### src/rtl/ppu_vga_core.sv
// ppu_vga_core: 640x480 VGA timing generator with a ten-byte parameter file
// loaded over a cfg_stb/cfg_ack handshake and eight selectable test patterns.
// Pattern pixels are registered once (1-cycle latency) and gated onto the
// colour outputs only when the delayed data enable and the consumer agree.
module ppu_vga_core #(
  parameter int CORDW = 10
) (
  input  logic             clk_pix,
  input  logic             sim_rst,
  input  logic             sync,
  input  logic [2:0]       mode,
  input  logic [7:0]       cfg_data,
  input  logic             cfg_stb,
  output logic             cfg_ack,
  output logic [7:0]       pix_data,
  output logic             pix_stb,
  input  logic             pix_ack,
  output logic [1:0]       vga_r,
  output logic [1:0]       vga_g,
  output logic [1:0]       vga_b,
  output logic             hsync,
  output logic             vsync,
  output logic             de,
  output logic [CORDW-1:0] sx,
  output logic [CORDW-1:0] sy
);

  localparam int H_ACT  = 640;
  localparam int H_SS   = 656;
  localparam int H_SE   = 751;
  localparam int H_LAST = 799;
  localparam int V_ACT  = 480;
  localparam int V_SS   = 490;
  localparam int V_SE   = 491;
  localparam int V_LAST = 524;
  localparam int NPARAM = 10;

  logic [CORDW-1:0] sx_reg, sy_reg;
  logic [7:0]       frame_reg;
  logic             line_end, frame_end;

  logic [3:0]       wptr_reg;
  logic [7:0]       p_reg [0:NPARAM-1];
  logic             cfg_ack_reg;
  logic             accept;

  logic [CORDW-1:0] sx_div, sy_div;
  logic [3:0]       col_idx, band_idx;
  logic             border;
  logic [7:0]       pat;

  logic [7:0]       pix_data_reg;
  logic             pix_stb_reg;
  logic             de_q_reg;

  assign line_end  = (sx_reg == CORDW'(H_LAST));
  assign frame_end = line_end && (sy_reg == CORDW'(V_LAST));

  // Raster counters: run free in every phase, wrap at end of line / frame.
  always_ff @(posedge clk_pix or negedge sim_rst) begin
    if (!sim_rst) begin
      sx_reg <= '0;
      sy_reg <= '0;
    end else if (line_end) begin
      sx_reg <= '0;
      sy_reg <= frame_end ? '0 : sy_reg + CORDW'(1);
    end else begin
      sx_reg <= sx_reg + CORDW'(1);
    end
  end

  // Frame counter advances on the single cycle both coordinates wrap.
  always_ff @(posedge clk_pix or negedge sim_rst) begin
    if (!sim_rst)       frame_reg <= 8'd0;
    else if (frame_end) frame_reg <= frame_reg + 8'd1;
  end

  assign hsync = ~((sx_reg >= CORDW'(H_SS)) && (sx_reg <= CORDW'(H_SE)));
  assign vsync = ~((sy_reg >= CORDW'(V_SS)) && (sy_reg <= CORDW'(V_SE)));
  assign de    = (sx_reg < CORDW'(H_ACT)) && (sy_reg < CORDW'(V_ACT));
  assign sx    = sx_reg;
  assign sy    = sy_reg;

  // A byte is taken only while the previous ack is low, so bytes arrive at
  // most every other cycle and a held strobe cannot double-capture.
  assign accept = sync && cfg_stb && !cfg_ack_reg;

  // Parameter file load; leaving the load phase rewinds the write pointer.
  always_ff @(posedge clk_pix or negedge sim_rst) begin
    if (!sim_rst) begin
      wptr_reg    <= 4'd0;
      cfg_ack_reg <= 1'b0;
      for (int i = 0; i < NPARAM; i++) p_reg[i] <= 8'd0;
    end else if (!sync) begin
      wptr_reg    <= 4'd0;
      cfg_ack_reg <= 1'b0;
    end else begin
      cfg_ack_reg <= accept;
      if (accept) begin
        p_reg[wptr_reg] <= cfg_data;
        wptr_reg        <= (wptr_reg == 4'(NPARAM - 1)) ? 4'd0 : wptr_reg + 4'd1;
      end
    end
  end

  assign cfg_ack = cfg_ack_reg;

  assign sx_div = sx_reg >> 6;
  assign sy_div = sy_reg / CORDW'(48);

  // Pattern generator; column and band indices saturate at the last entry.
  always_comb begin
    col_idx  = (sx_div > CORDW'(9)) ? 4'd9 : sx_div[3:0];
    band_idx = (sy_div > CORDW'(9)) ? 4'd9 : sy_div[3:0];
    border   = (sx_reg == '0) || (sx_reg == CORDW'(H_ACT - 1)) ||
               (sy_reg == '0) || (sy_reg == CORDW'(V_ACT - 1));
    pat      = 8'd0;
    case (mode)
      3'd0: pat = p_reg[0];
      3'd1: pat = p_reg[col_idx];
      3'd2: pat = p_reg[band_idx];
      3'd3: pat = (sx_reg[5] ^ sy_reg[5]) ? p_reg[1] : p_reg[2];
      3'd4: pat = (sx_reg[7:0] ^ sy_reg[7:0]) ^ p_reg[9];
      3'd5: pat = sx_reg[7:0] + frame_reg;
      3'd6: pat = border ? p_reg[4] : p_reg[5];
      3'd7: pat = sx_reg[7:0] + sy_reg[7:0] + p_reg[6];
      default: pat = 8'd0;
    endcase
  end

  // Pixel output stage: one cycle behind the counters, muted in load phase.
  always_ff @(posedge clk_pix or negedge sim_rst) begin
    if (!sim_rst) begin
      pix_data_reg <= 8'd0;
      pix_stb_reg  <= 1'b0;
      de_q_reg     <= 1'b0;
    end else begin
      pix_data_reg <= sync ? 8'd0 : (pat & 8'hFC);
      pix_stb_reg  <= !sync && de;
      de_q_reg     <= de;
    end
  end

  assign pix_data = pix_data_reg;
  assign pix_stb  = pix_stb_reg;
  assign {vga_r, vga_g, vga_b} = (de_q_reg && pix_stb_reg && pix_ack) ?
                                 pix_data_reg[7:2] : 6'd0;

endmodule

### config.mk
export PLATFORM = asap7
export DESIGN_NAME = ppu_vga_core
export DESIGN_NICKNAME = d
export VERILOG_FILES = /design/src/rtl/ppu_vga_core.sv
export SDC_FILE = /design/constraint.sdc
export NUM_CORES = 1
export LEC_CHECK = 0
export BUFFER_PORTS_ARGS = -buffer_cell BUFx4_ASAP7_75t_R
export CORE_MARGIN = 1.2
export CORE_UTILIZATION = 50
export CORNER = BC
export CTS_BUF_LIST = BUFx8_ASAP7_75t_R
export CTS_CLUSTER_DIAMETER = 20
export DETAILED_ROUTE_END_ITERATION = 7
export PLACE_DENSITY = 0.7
export SKIP_LAST_GASP = 1
export SYNTH_ARGS = -nofsm -noshare
export SYNTH_HDL_FRONTEND = slang
export SYNTH_SLANG_ARGS = --single-unit
### constraint.sdc
# times in ps, capacitances in fF
create_clock -name clk_pix -period 525 [get_ports clk_pix]
set_input_delay 52.5 -clock clk_pix [delete_from_list [all_inputs] [get_ports clk_pix]]
set_output_delay 52.5 -clock clk_pix [all_outputs]
set_load 1 [all_outputs]
==> Yosys cells after proc, flatten, opt, wreduce, memory -nomap -nowiden <==
Cells that the tools add are included.
{ "word_totals": {"ff_bits": 123, "input_bits": 16, "output_inout_bits": 39, "word_cells": 100} }
{ "op_classes": {"addsub": 7, "div_mod_pow": 1, "n_lt_le_gt_ge": 12, "n_eq_ne": 13, "n_mux": 22, "n_bitwise": 8, "n_reduce_logical": 19} }
{ "ops": {"columns": ["op", "count"], "rows": [
  ["$bwmux 80", 1],
  ["$bmux 8 s4", 2],
  ["$mux 8", 8],
  ["$pmux 8 s8", 1],
  ["$demux 8 s4", 1],
  ["$eq 10x10->1 const B", 3],
  ["$add 8x8->8", 3],
  ["$add 10x1->10 const B", 2],
  ["$logic_not 10->1", 2],
  ["$mux 10", 2],
  ["$mux 4", 5],
  ["$xor 8x8->8", 2],
  ["$ge 5x5->1 const B", 3],
  ["$not 4->5", 3],
  ["$eq 3x3->1 const B", 4],
  ["$div 10x6->10 const B", 1],
  ["$eq 10x9->1 const B", 1],
  ["$ge 10x10->1 const B", 1],
  ["$ge 10x9->1 const B", 1],
  ["$gt 10x4->1 const B", 1],
  ["$le 10x10->1 const B", 1],
  ["$le 10x9->1 const B", 1],
  ["$logic_and 1x1->1", 10],
  ["$lt 10x10->1 const B", 1],
  ["17 further kinds", 22]
]} }

==> Depth between registers and ports, before layout <==
Gate-level depths: netlist of run 1.
{ "depth": {"word_depth": 9, "depth_mapped": 14, "depth_no_buf": 14} }

==> Least setup slack after synthesis of run 1 <==
OpenSTA, ideal clock, no wires.
{ "synth_timing": {"path_type": "flip-flop to flip-flop", "from": "register sy_reg[2], in the netlist sy[2]", "to": "register pix_data_reg[5], in the netlist pix_data[5]", "setup_ps": 6.0, "arrival_ps": 369.5, "required_ps": 519.0, "slack_ps": 149.6, "stages_incl_launch_ff": 11, "path_buffers": 0, "period_less_slack_ps": 375.4, "path_cell_list": "DFFASRHQNx1 -> FAx1 -> OA22x2 -> AO21x1 -> FAx1 -> XOR2x2 -> XNOR2x2 -> AO32x1 -> OR4x1 -> OR4x1 -> OA211x2"} }
{ "synth_via": {"elab_chain_len": 9, "word_cells_on_any_way": 16, "classes_between": "add/sub (2); div (1); order compare (1); eq/ne (1); mux (7); bitwise (1); reduce/logical (3)"} }
{ "synth_rtl": {"columns": ["item", "line", "text"], "rows": [
  ["start: declaration", "38", "logic [CORDW-1:0] sx_reg, sy_reg;"],
  ["start signal: assignment", "66", "sy_reg <= frame_end ? '0 : sy_reg + CORDW'(1);"],
  ["$div 10x6->10", "109", "assign sy_div = sy_reg / CORDW'(48);"],
  ["$gt 10x4->1", "114", "band_idx = (sy_div > CORDW'(9)) ? 4'd9 : sy_div[3:0];"],
  ["$mux 4", "114", null],
  ["$not 4->5 (not written as such)", "121", "3'd2: pat = p_reg[band_idx];"],
  ["$bmux 8 s4", "121", null],
  ["$mux 8 (not written as such) (2 in series)", "121", null],
  ["$pmux 8 s8 *", "118", "case (mode)"],
  ["$mux 8 *", "138", "pix_data_reg <= sync ? 8'd0 : (pat & 8'hFC);"],
  ["end signal: assignment", "138", null],
  ["end: declaration", "52", "logic [7:0] pix_data_reg;"]
]} }
Every way passes the cells marked *; elsewhere a longest branch is shown, timed or not. The select of a mux whose other input is x is not followed.
A chain may end at the register's enable or synchronous reset.

==> Final worst setup path of run 1 <==
Same ends and word-level chain as after synthesis.

==> metrics, run 1 <==
run status finished, final reports clean; Reg2Reg Setup Slack between 100 and 150 ps; clock buffer depth 2; DR WL M3 roughly 1300 um; ys async rst share 100%; max-slew violations 0; largest family of logic cells by synthesized area compound AO/OA/AOI/OAI gates; Reg2Reg Depth 10; Worst-Skew Late Latency 45 ps; # fillers approximately 1.2k; die width between 15 and 20 um; worst r2r src sy[2]$_DFFE_PN0P_; max incr delay on CP 100 ps; via/cell ratio ~7.8; post-synthesis to final-layout area growth 9.57%; max-cap violation count 0; CP startpoint kind register; setup bufs post-CTS 0; DRC 0; drt first pass iters 4; crit path cell chain FAx1 -> OA22x2 -> AO21x1 -> FAx1 -> XOR2x2 -> XNOR2x2 -> AO32x1 -> OR4x1 -> OR4x1 -> OA211x2; Pleak 0.0710 uW; number of port buffers 52; worst-margin pin slew around 280 ps; highest clock rate around 2500 MHz; cell area power density 5610 nW/um2; wire length on M4 296 um; Syn Std Cell Area between 100 and 150 um2; initial drt markers about 210; crit path buf inv count 0; hold path depth 2; worst-path maximum fanout 8; setup TNS 0 ps; Die ar. between 200 and 300 um2; hold path start cfg_data[0]; gp weighted congestion between 0.6 and 0.7; Resized cells post-CTS 0; total congestion overflow 0; Fin. Hold Viols 0; CTS tree done; dpl ws roughly 130 ps; RSZ-0062 raised after global routing no; Largest register FFs 62; Routed Antenna Nets 0; Mapped Cells 828; drt wl/cell roughly 2.5 um; Synth cell types 47; vias in the first global route 7151; core footprint 215 um2; post-synthesis compound-gate area fraction between 20% and 30%; WP data arrival ~440 ps; M2 WL slightly above 1000 um; Antenna diodes 0; CP max stage cell FAx1; share of cells above drive strength 1 a little under a third; CP endpoint kind register; root buf cell BUFx8; Final min period between 400 and 500 ps; period utilization roughly three quarters; vias approximately 8k; Slew Limit Headroom 11.5%; Worst Skew 4.33 ps; Initial Utilization a little over 50%; Setup WS post-layout between 100 and 150 ps; Min Hold Slack between 20 and 25 ps; Top delay family on crit path adder cells; Synth Register Bits ~100; fin cells about 1.1k; Worst R2R End pix_data[5]$_DFF_PN0_; htree depth 3; clk slew on worst S/H paths around 19 ps; Max Used Layer M6; syn_area_per_cell 0.132 um2; hpwl dp roughly 2000 um; number of placement rows 54; total clock sinks slightly above 100; Top FF cell, synth DFFASRHQNx1; setup violators final 0; boundary pin count 55; largest net degree at the start of global routing around 100; post-synthesis simple-gate area fraction 23.3%; XOR/XNOR Fraction of Synth Area 6.60%; WP data required around 560 ps; Synth warnings 1; Num CTS Buffers 9; commonest cells after routing, fill and taps aside 103 x DFFASRHQNx1, 103 x TIEHIx1, 98 x NAND2x1; Hold Crit Endpoint p_reg[24]$_DFFE_PN0P_; detailed-route wire length approximately 2600 um; Hold WC Path Type in2reg; chip height about 17 um; Worst IR Drop VDD between 1.5 and 2 mV; Seq/Total Area, Yosys 35.6%; Final #Nets a little under 1k; Setup CP Type reg2reg; GR Util All Layers ~11%; # hold bufs at CTS 0; global-route wire length before repair 4030 um; placed cell count roughly 1.0k; area share of fa/ha/maj cells after synthesis 2.65%; CP Depth 10
-- kinds of logic after synthesis --
family / Yosys count
other cells: 2
xor+xnor: 45
flops: 103
compound gates: 240
buf+inv: 144
simple gates: 278
fa+ha+maj: 16
-- worst max-delay path by stage --
| stage | start | end | slack, ps |
|---|---|---|---|
| detailed placement | sy[2]$_DFFE_PN0P_ | pix_data[5]$_DFF_PN0_ | 130 |
| finish | sy[2]$_DFFE_PN0P_ | pix_data[5]$_DFF_PN0_ | 123 |
| CTS | sy[2]$_DFFE_PN0P_ | pix_data[5]$_DFF_PN0_ | 124 |
| global route | sy[2]$_DFFE_PN0P_ | pix_data[5]$_DFF_PN0_ | 110 |
| floorplan | sy[2]$_DFFE_PN0P_ | pix_data[5]$_DFF_PN0_ | 150 |
| global placement | sy[2]$_DFFE_PN0P_ | pix_data[5]$_DFF_PN0_ | 134 |
-- worst reg2reg max path: stages, from the launching register on --
cell         delay (ps)
DFFASRHQNx1          65
FAx1                101
OA22x2               38
AO21x1               20
FAx1                 19
XOR2x2               32
XNOR2x2              24
AO32x1               22
OR4x1                27
OR4x1                28
OA211x2              22
-- metrics by stage --
stage | util, % | area, um2 | total power [uW]
after floorplan | - | 114 | 447
after global placement | 54.9 | 118 | 482
after detailed placement | 54.9 | 118 | 482
after CTS | 55.9 | 120 | 675
after global routing | 55.9 | 120 | 694
final | 55.9 | 120 | 674
-- final cells by class --
cell class	count	area (um2)	share of cell area [%]
Multi-Input combinational cell	579	62.0	51.6
Sequential cell	103	39.0	32.5
Timing Repair Buffer	53	5.39	4.49
Tie cell	105	4.59	3.82
Inverter	86	3.81	3.17
Tap cell	108	3.15	2.62
Clock buffer	9	1.57	1.31
Clock inverter	7	0.569	0.473
-- layer usage --
metal / global-route usage [%] / vias to the layer above
M2: 26.6 / 4578
M1: - / 2925
M5: 2.28 / 4
M4: 2.54 / 59
M3: 21.0 / 579
M7: 0 / -
M6: 0 / 0
-- Yosys cell counts, types with 6 or more instances --
| master | instances | share of area [%] |
|---|---|---|
| AO32x1 | 9 | 0.96 |
| AO21x1 | 68 | 5.4 |
| BUFx2 | 40 | 2.7 |
| AND4x1 | 6 | 0.56 |
| OR3x1 | 34 | 2.7 |
| XOR2x2 | 14 | 2.0 |
| NOR2x1 | 38 | 3.0 |
| AO221x1 | 10 | 1.3 |
| AOI211x1 | 6 | 0.96 |
| OA211x2 | 49 | 5.2 |
| AND3x1 | 28 | 2.2 |
| OR2x2 | 9 | 0.72 |
| OR4x1 | 12 | 1.1 |
| OR5x1 | 9 | 0.96 |
| OAI21x1 | 8 | 0.85 |
| NAND2x1 | 98 | 7.8 |
| INVx1 | 83 | 3.3 |
| AOI21x1 | 10 | 1.1 |
| BUFx3 | 12 | 0.96 |
| OA21x2 | 63 | 5.9 |
| DFFASRHQNx1 | 103 | 36 |
| OAI22x1 | 7 | 0.93 |
| AND2x2 | 34 | 2.7 |
| FAx1 | 11 | 2.0 |
| XNOR2x2 | 30 | 4.4 |
-- report_power, final --
part	internal, uW	switching (uW)
logic	91.3	70.3
clock network	85.5	110
registers	271	46.0
total	448	227
Note: power is estimated with default switching activity, not from simulation.
==> inputs of run 2 (changes only) <==
--- a/config.mk
+++ b/config.mk
@@ -12,7 +12,7 @@
 export CTS_BUF_LIST = BUFx8_ASAP7_75t_R
 export CTS_CLUSTER_DIAMETER = 20
 export DETAILED_ROUTE_END_ITERATION = 7
-export PLACE_DENSITY = 0.7
+export PLACE_DENSITY = 0.72
 export SKIP_LAST_GASP = 1
 export SYNTH_ARGS = -nofsm -noshare
 export SYNTH_HDL_FRONTEND = slang
==> constraint.sdc (replaced) <==
# times in ps, capacitances in fF
create_clock -name clk_pix -period 355 [get_ports clk_pix]
set_input_delay 35.5 -clock clk_pix [delete_from_list [all_inputs] [get_ports clk_pix]]
set_output_delay 35.5 -clock clk_pix [all_outputs]
set_load 1 [all_outputs]
==> run 2 against run 1 <==
  * Cell count grew 2.7%
  * Non-clock buffer count grew 28
  * Via count grew 2.5%
  * Largest cell class unchanged
  * Sequential share of layout area shrank 0.73 points
  * Worst hold slack lost 16 ps
  * Wire length is the same
==> metrics, run 2 (synthesis results as in run 1) <==
CP startpoint kind register; Min Hold Slack 9.02 ps (-15.6 ps); Die ar. 296 um2 (unchanged); run status finished, final reports clean; M2 WL 991 um (-1.6%); Num CTS Buffers 9 (unchanged); RSZ-0062 raised after global routing no; Worst IR Drop VDD 2.89 mV (+65%); cell area power density 8200 nW/um2 (+46%); DR WL M3 1270 um (-0.16%); worst r2r src sx[0]$_DFF_PN0_; wire length on M4 317 um (+7.1%); hold path depth 2 (unchanged); number of port buffers 52 (unchanged); Antenna diodes 0 (unchanged); drt wl/cell 2.45 um (-2.6%); boundary pin count 55 (unchanged); post-synthesis to final-layout area growth 12.1%; total clock sinks 103 (unchanged); worst-margin pin slew 299 ps (+16.1 ps); hpwl dp 1980 um (+1.1%); total power 1010 uW (+49%); fin util 57.2% (+1.3 points); clock network power share 29.6% (+0.6 points); area of the multi-input gates 62.0 um2 (unchanged); vias in the first global route 7238 (+1.2%); CP endpoint kind register; via/cell ratio 7.74 (-0.19%); clock buffer depth 2 (unchanged); Worst Skew 3.82 ps (-0.509 ps); Hold Crit Endpoint p_reg[25]$_DFFE_PN0P_; largest net degree at the start of global routing 104 (unchanged); Sw Ratio 34.0% (+0.35 points); GR Util All Layers 10.8% (+0.063 points); initial drt markers 259 (+21%); internal power 665 uW (+49%); global-route wire length before repair 4060 um (+0.74%); Reg2Reg Setup Slack 12 ps (-111 ps); Worst-Skew Late Latency 44 ps (about the same); Final #Nets 992 (+2.9%); max-cap violation count 0 (unchanged); highest clock rate 2910 MHz (+17%); Seq. cell area 39.0 um2 (unchanged); root buf cell BUFx8; chip height 17.2 um (unchanged); drt first pass iters 4 (unchanged); Reg2Reg Depth 14 (+4); Worst R2R End pix_data[7]$_DFF_PN0_; # fillers 1219 (+1.6%); commonest cells after routing, fill and taps aside 103 x DFFASRHQNx1, 103 x TIEHIx1, 98 x NAND2x1; Flop pwr share 46.5% (-0.5 points); Final min period 343 ps (-58.8 ps); gp weighted congestion 0.613 (-0.86%); Slew Limit Headroom 6.44% (-5.0 points); combinational share of power 23.9% (about the same); core footprint 215 um2 (unchanged); Setup WS post-layout 11.6 ps (-111 ps); detailed-route wire length 2640 um (unchanged); Fin. Hold Viols 0 (unchanged); clk slew on worst S/H paths 17 ps (about the same); die width 17.2 um (unchanged); DRC 0 (unchanged); # hold bufs at CTS 0 (unchanged); WP data required 396 ps (-168 ps); Pleak 0.0748 uW (+5.4%); htree depth 3 (unchanged); WP data arrival 384 ps (-57 ps); share of cells above drive strength 1 32.6% (+2.2 points); worst-path maximum fanout 2 (-6); setup violators final 0 (unchanged); Setup CP Type reg2reg; total congestion overflow 0 (unchanged); Routed Antenna Nets 0 (unchanged); CTS tree done; Largest register FFs 62 (unchanged); dpl ws 12.8 ps (-117 ps); period utilization 96.7% (+20 points); Net Switching 342 uW (+51%); vias 8346 (+2.5%); max-slew violations 0 (unchanged); Initial Utilization 51.0% (unchanged); Hold WC Path Type in2reg; hold path start cfg_data[1]; number of placement rows 54 (unchanged)
[run 2: layer usage]
metal / up-vias / part of all wire (%) / GRT usage [%]
M7: - / 0 / 0
M6: 0 / 0 / 0
M5: 0 / 2.1 / 1.93
M4: 62 / 12 / 2.57
M3: 636 / 48 / 21.1
M2: 4666 / 38 / 27.2
M1: 2982 / - / -
[run 2: repair_timing]
item	in CTS	in global routing
endpoints found under the setup margin	0	1
resized for setup	0	0
setup buffers	0	1
[run 2: layout make-up]
type | instances | area share, %
Clock buffer | 9 | 1.28
Tie cell | 105 | 3.74
Clock inverter | 7 | 0.700
Multi-Input combinational cell | 579 | 50.5
Tap cell | 108 | 2.56
Inverter | 86 | 3.11
Timing Repair Buffer | 81 | 6.38
Sequential cell | 103 | 31.8
[run 2: worst max-delay path by stage]
stage / start / endpoint / slack [ps] / cells past startpoint
floorplan: sy[2]$_DFFE_PN0P_ / pix_data[5]$_DFF_PN0_ / -14 / 10
global placement: sx[0]$_DFF_PN0_ / pix_data[7]$_DFF_PN0_ / 14 / 14
detailed placement: sx[0]$_DFF_PN0_ / pix_data[7]$_DFF_PN0_ / 13 / 14
CTS: sx[0]$_DFF_PN0_ / pix_data[7]$_DFF_PN0_ / 9 / 14
global route: sx[0]$_DFF_PN0_ / pix_data[7]$_DFF_PN0_ / 0.8 / 14
finish: sx[0]$_DFF_PN0_ / pix_data[7]$_DFF_PN0_ / 12 / 14
[run 2: power by group through the flow]
stage / sequential [uW] / combinational (uW) / clock (uW)
6_report: 468 / 241 / 298
5_1_grt: 470 / 253 / 313
4_1_cts: 468 / 240 / 300
3_5_place_dp: 476 / 239 / 0
3_3_place_gp: 477 / 237 / 0
2_1_floorplan: 458 / 204 / 0
[run 2: worst max-delay path, stage by stage, from the launching register on]
cell	delay [ps]
DFFASRHQNx1	43
OR2x2	20
MAJx2	22
MAJx2	21
MAJx2	22
MAJx2	22
INVx2	8
FAx1	19
FAx1	23
XNOR2x2	26
XNOR2x2	24
AO32x1	21
AO221x1	21
OR5x1	26
OA211x2	22
[run 2: stage by stage]
step / setup TNS, ps / cells / area, um2
2_1_floorplan: -16.7 / 931 / 114
3_3_place_gp: 0 / 1061 / 120
3_5_place_dp: 0 / 1061 / 120
4_1_cts: 0 / 1077 / 123
5_1_grt: 0 / 1078 / 123
6_report: 0 / 1078 / 123
==> inputs of run 3 (changes only) <==
--- a/config.mk
+++ b/config.mk
@@ -13,6 +13,7 @@
 export CTS_CLUSTER_DIAMETER = 20
 export DETAILED_ROUTE_END_ITERATION = 7
 export PLACE_DENSITY = 0.72
+export RECOVER_POWER = 100
 export SKIP_LAST_GASP = 1
 export SYNTH_ARGS = -nofsm -noshare
 export SYNTH_HDL_FRONTEND = slang
==> run 3 against run 2 <==
  * The flow now finishes with violations (max-capacitance violations, max-slew violations)
  * First-iteration DRC count fell by 1.2%
  * Sequential share of layout area rose by 0.11 points
  * Via count about the same
  * Utilization down 0.19 points
  * Setup slack worse by 1.1 ps
  * Global-route usage is the same
==> metrics, run 3 (synthesis results as in run 1) <==
die width 17.2 um (unchanged); post-synthesis to final-layout area growth 11.7%; setup violators final 0 (unchanged); crit path buf inv count 1 (unchanged); worst r2r src frame_reg[0]$_DFFE_PN0P_; Top delay family on crit path adder cells; core footprint 215 um2 (unchanged); dpl cell area 120 um2 (unchanged); clock buffer depth 2 (unchanged); Setup crit start frame_reg[0]$_DFFE_PN0P_; # fillers 1231 (+0.98%); number of placement rows 54 (unchanged); Die ar. 296 um2 (unchanged); total power 1010 uW (+0.12%); htree depth 3 (unchanged); DR WL M3 1280 um (+0.31%); max-cap violation count 1 (+1); Num CTS Buffers 9 (unchanged); failing checks max-capacitance violations, max-slew violations; clk slew on worst S/H paths 17 ps (about the same); drt first pass iters 4 (unchanged); Worst Skew 3.73 ps (-0.0931 ps); highest clock rate 2900 MHz (-0.31%); cell area power density 8240 nW/um2 (+0.45%); hold path start cfg_data[1]; CP endpoint kind register; Worst R2R End pix_data[7]$_DFF_PN0_; gp weighted congestion 0.613 (unchanged); hpwl dp 1980 um (unchanged); Worst-Skew Late Latency 45 ps (about the same); chip height 17.2 um (unchanged); vias in the first global route 7238 (unchanged); wire length on M4 314 um (-0.95%); # hold bufs at CTS 0 (unchanged); CP startpoint kind register; max-slew violations 104 (+104); vias 8339 (-0.084%); Initial Utilization 51.0% (unchanged); Worst IR Drop VDD 2.88 mV (-0.18%); GR Util All Layers 10.8% (unchanged); number of port buffers 52 (unchanged); total clock sinks 103 (unchanged); initial drt markers 256 (-1.2%); Pleak 0.0740 uW (-1.1%); max incr delay on CP 43 ps (about the same); root buf cell BUFx8; DRC 0 (unchanged); Hold Crit Endpoint p_reg[25]$_DFFE_PN0P_; worst-path maximum fanout 2 (unchanged); design area 122 um2 (-0.33%); CP max stage cell DFFASRHQNx1; worst-margin pin slew 423 ps (+124 ps); Routed Antenna Nets 0 (unchanged); Antenna diodes 0 (unchanged); share of cells above drive strength 1 32.1% (-0.52 points); Reg2Reg Depth 14 (unchanged); Slew Limit Headroom -32.2% (-39 points); setup TNS 0 ps (unchanged); WP data required 395 ps (about the same); RSZ-0062 raised after global routing no; boundary pin count 55 (unchanged); period utilization 97.0% (+0.30 points); hold path depth 2 (unchanged); global-route wire length before repair 4060 um (unchanged); Resized cells post-CTS 0 (unchanged); Hold WC Path Type in2reg; M2 WL 997 um (+0.61%); detailed-route wire length 2640 um (about the same); Max Used Layer M5; total congestion overflow 0 (unchanged); run status finished, violations left; Setup WS post-layout 10.6 ps (-1.08 ps); dpl ws 12.8 ps (unchanged); crit path cell chain OR2x2 -> MAJx2 -> MAJx2 -> MAJx2 -> MAJx2 -> INVx2 -> FAx1 -> FAx1 -> XNOR2x2 -> XNOR2x2 -> AO32x1 -> AO221x1 -> OR5x1 -> OA211x2; Fin. Hold Viols 0 (unchanged); Largest register FFs 62 (unchanged); commonest cells after routing, fill and taps aside 103 x DFFASRHQNx1, 103 x TIEHIx1, 98 x NAND2x1; Final #Nets 992 (unchanged); Setup CP Type reg2reg; via/cell ratio 7.74 (about the same); drt wl/cell 2.45 um (about the same); CTS tree done; Final min period 344 ps (+1.07 ps); WP data arrival 384 ps (about the same); CP dominant cell by count MAJx2; Reg2Reg Setup Slack 11 ps (about the same); largest net degree at the start of global routing 104 (unchanged); setup bufs post-CTS 0 (unchanged)
run 3: changes by cell type in the layout (fill, tap and decap cells not counted):
cell,previous run,this run
BUFx2,0,14
BUFx3,29,16
BUFx4,52,51
INVx1,82,85
INVx2,5,2
NAND3x1,4,5
NAND3x2,1,0
OR3x1,34,35
OR3x2,1,0
run 3: power by group:
| part | switching [uW] | internal [uW] |
|---|---|---|
| sequential | 68.1 | 401 |
| combinational | 105 | 136 |
| clock | 170 | 129 |
run 3: per-stage QoR:
stage / instances / hold WS (ps) / util [%]
floorplan: 931 / 18.6 / -
global placement: 1061 / 43.2 / 56.0
detailed placement: 1061 / 42.9 / 56.0
CTS: 1077 / 9.04 / 57.1
global route: 1078 / 6.51 / 57.0
finish: 1078 / 8.80 / 57.0
run 3: metal layers:
layer,vias to the layer above,GRT usage [%]
M7,-,0
M6,0,0
M5,0,1.93
M4,53,2.57
M3,600,21.1
M2,4703,27.2
M1,2983,-
run 3: layout make-up:
type	instances	area [um2]	share of cell area (%)
inverter	86	3.78	3.08
tie	105	4.59	3.75
timing repair buffer	81	7.63	6.23
multi-input combinational	579	61.9	50.5
tap	108	3.15	2.57
clock inverter	7	0.860	0.702
sequential	103	39.0	31.9
clock buffer	9	1.57	1.29
run 3: worst max path at each step:
stage,to,cells past startpoint
final,pix_data[7]$_DFF_PN0_,14
after CTS,pix_data[7]$_DFF_PN0_,14
after floorplan,pix_data[5]$_DFF_PN0_,10
after global routing,pix_data[7]$_DFF_PN0_,14
after detailed placement,pix_data[7]$_DFF_PN0_,14
after global placement,pix_data[7]$_DFF_PN0_,14
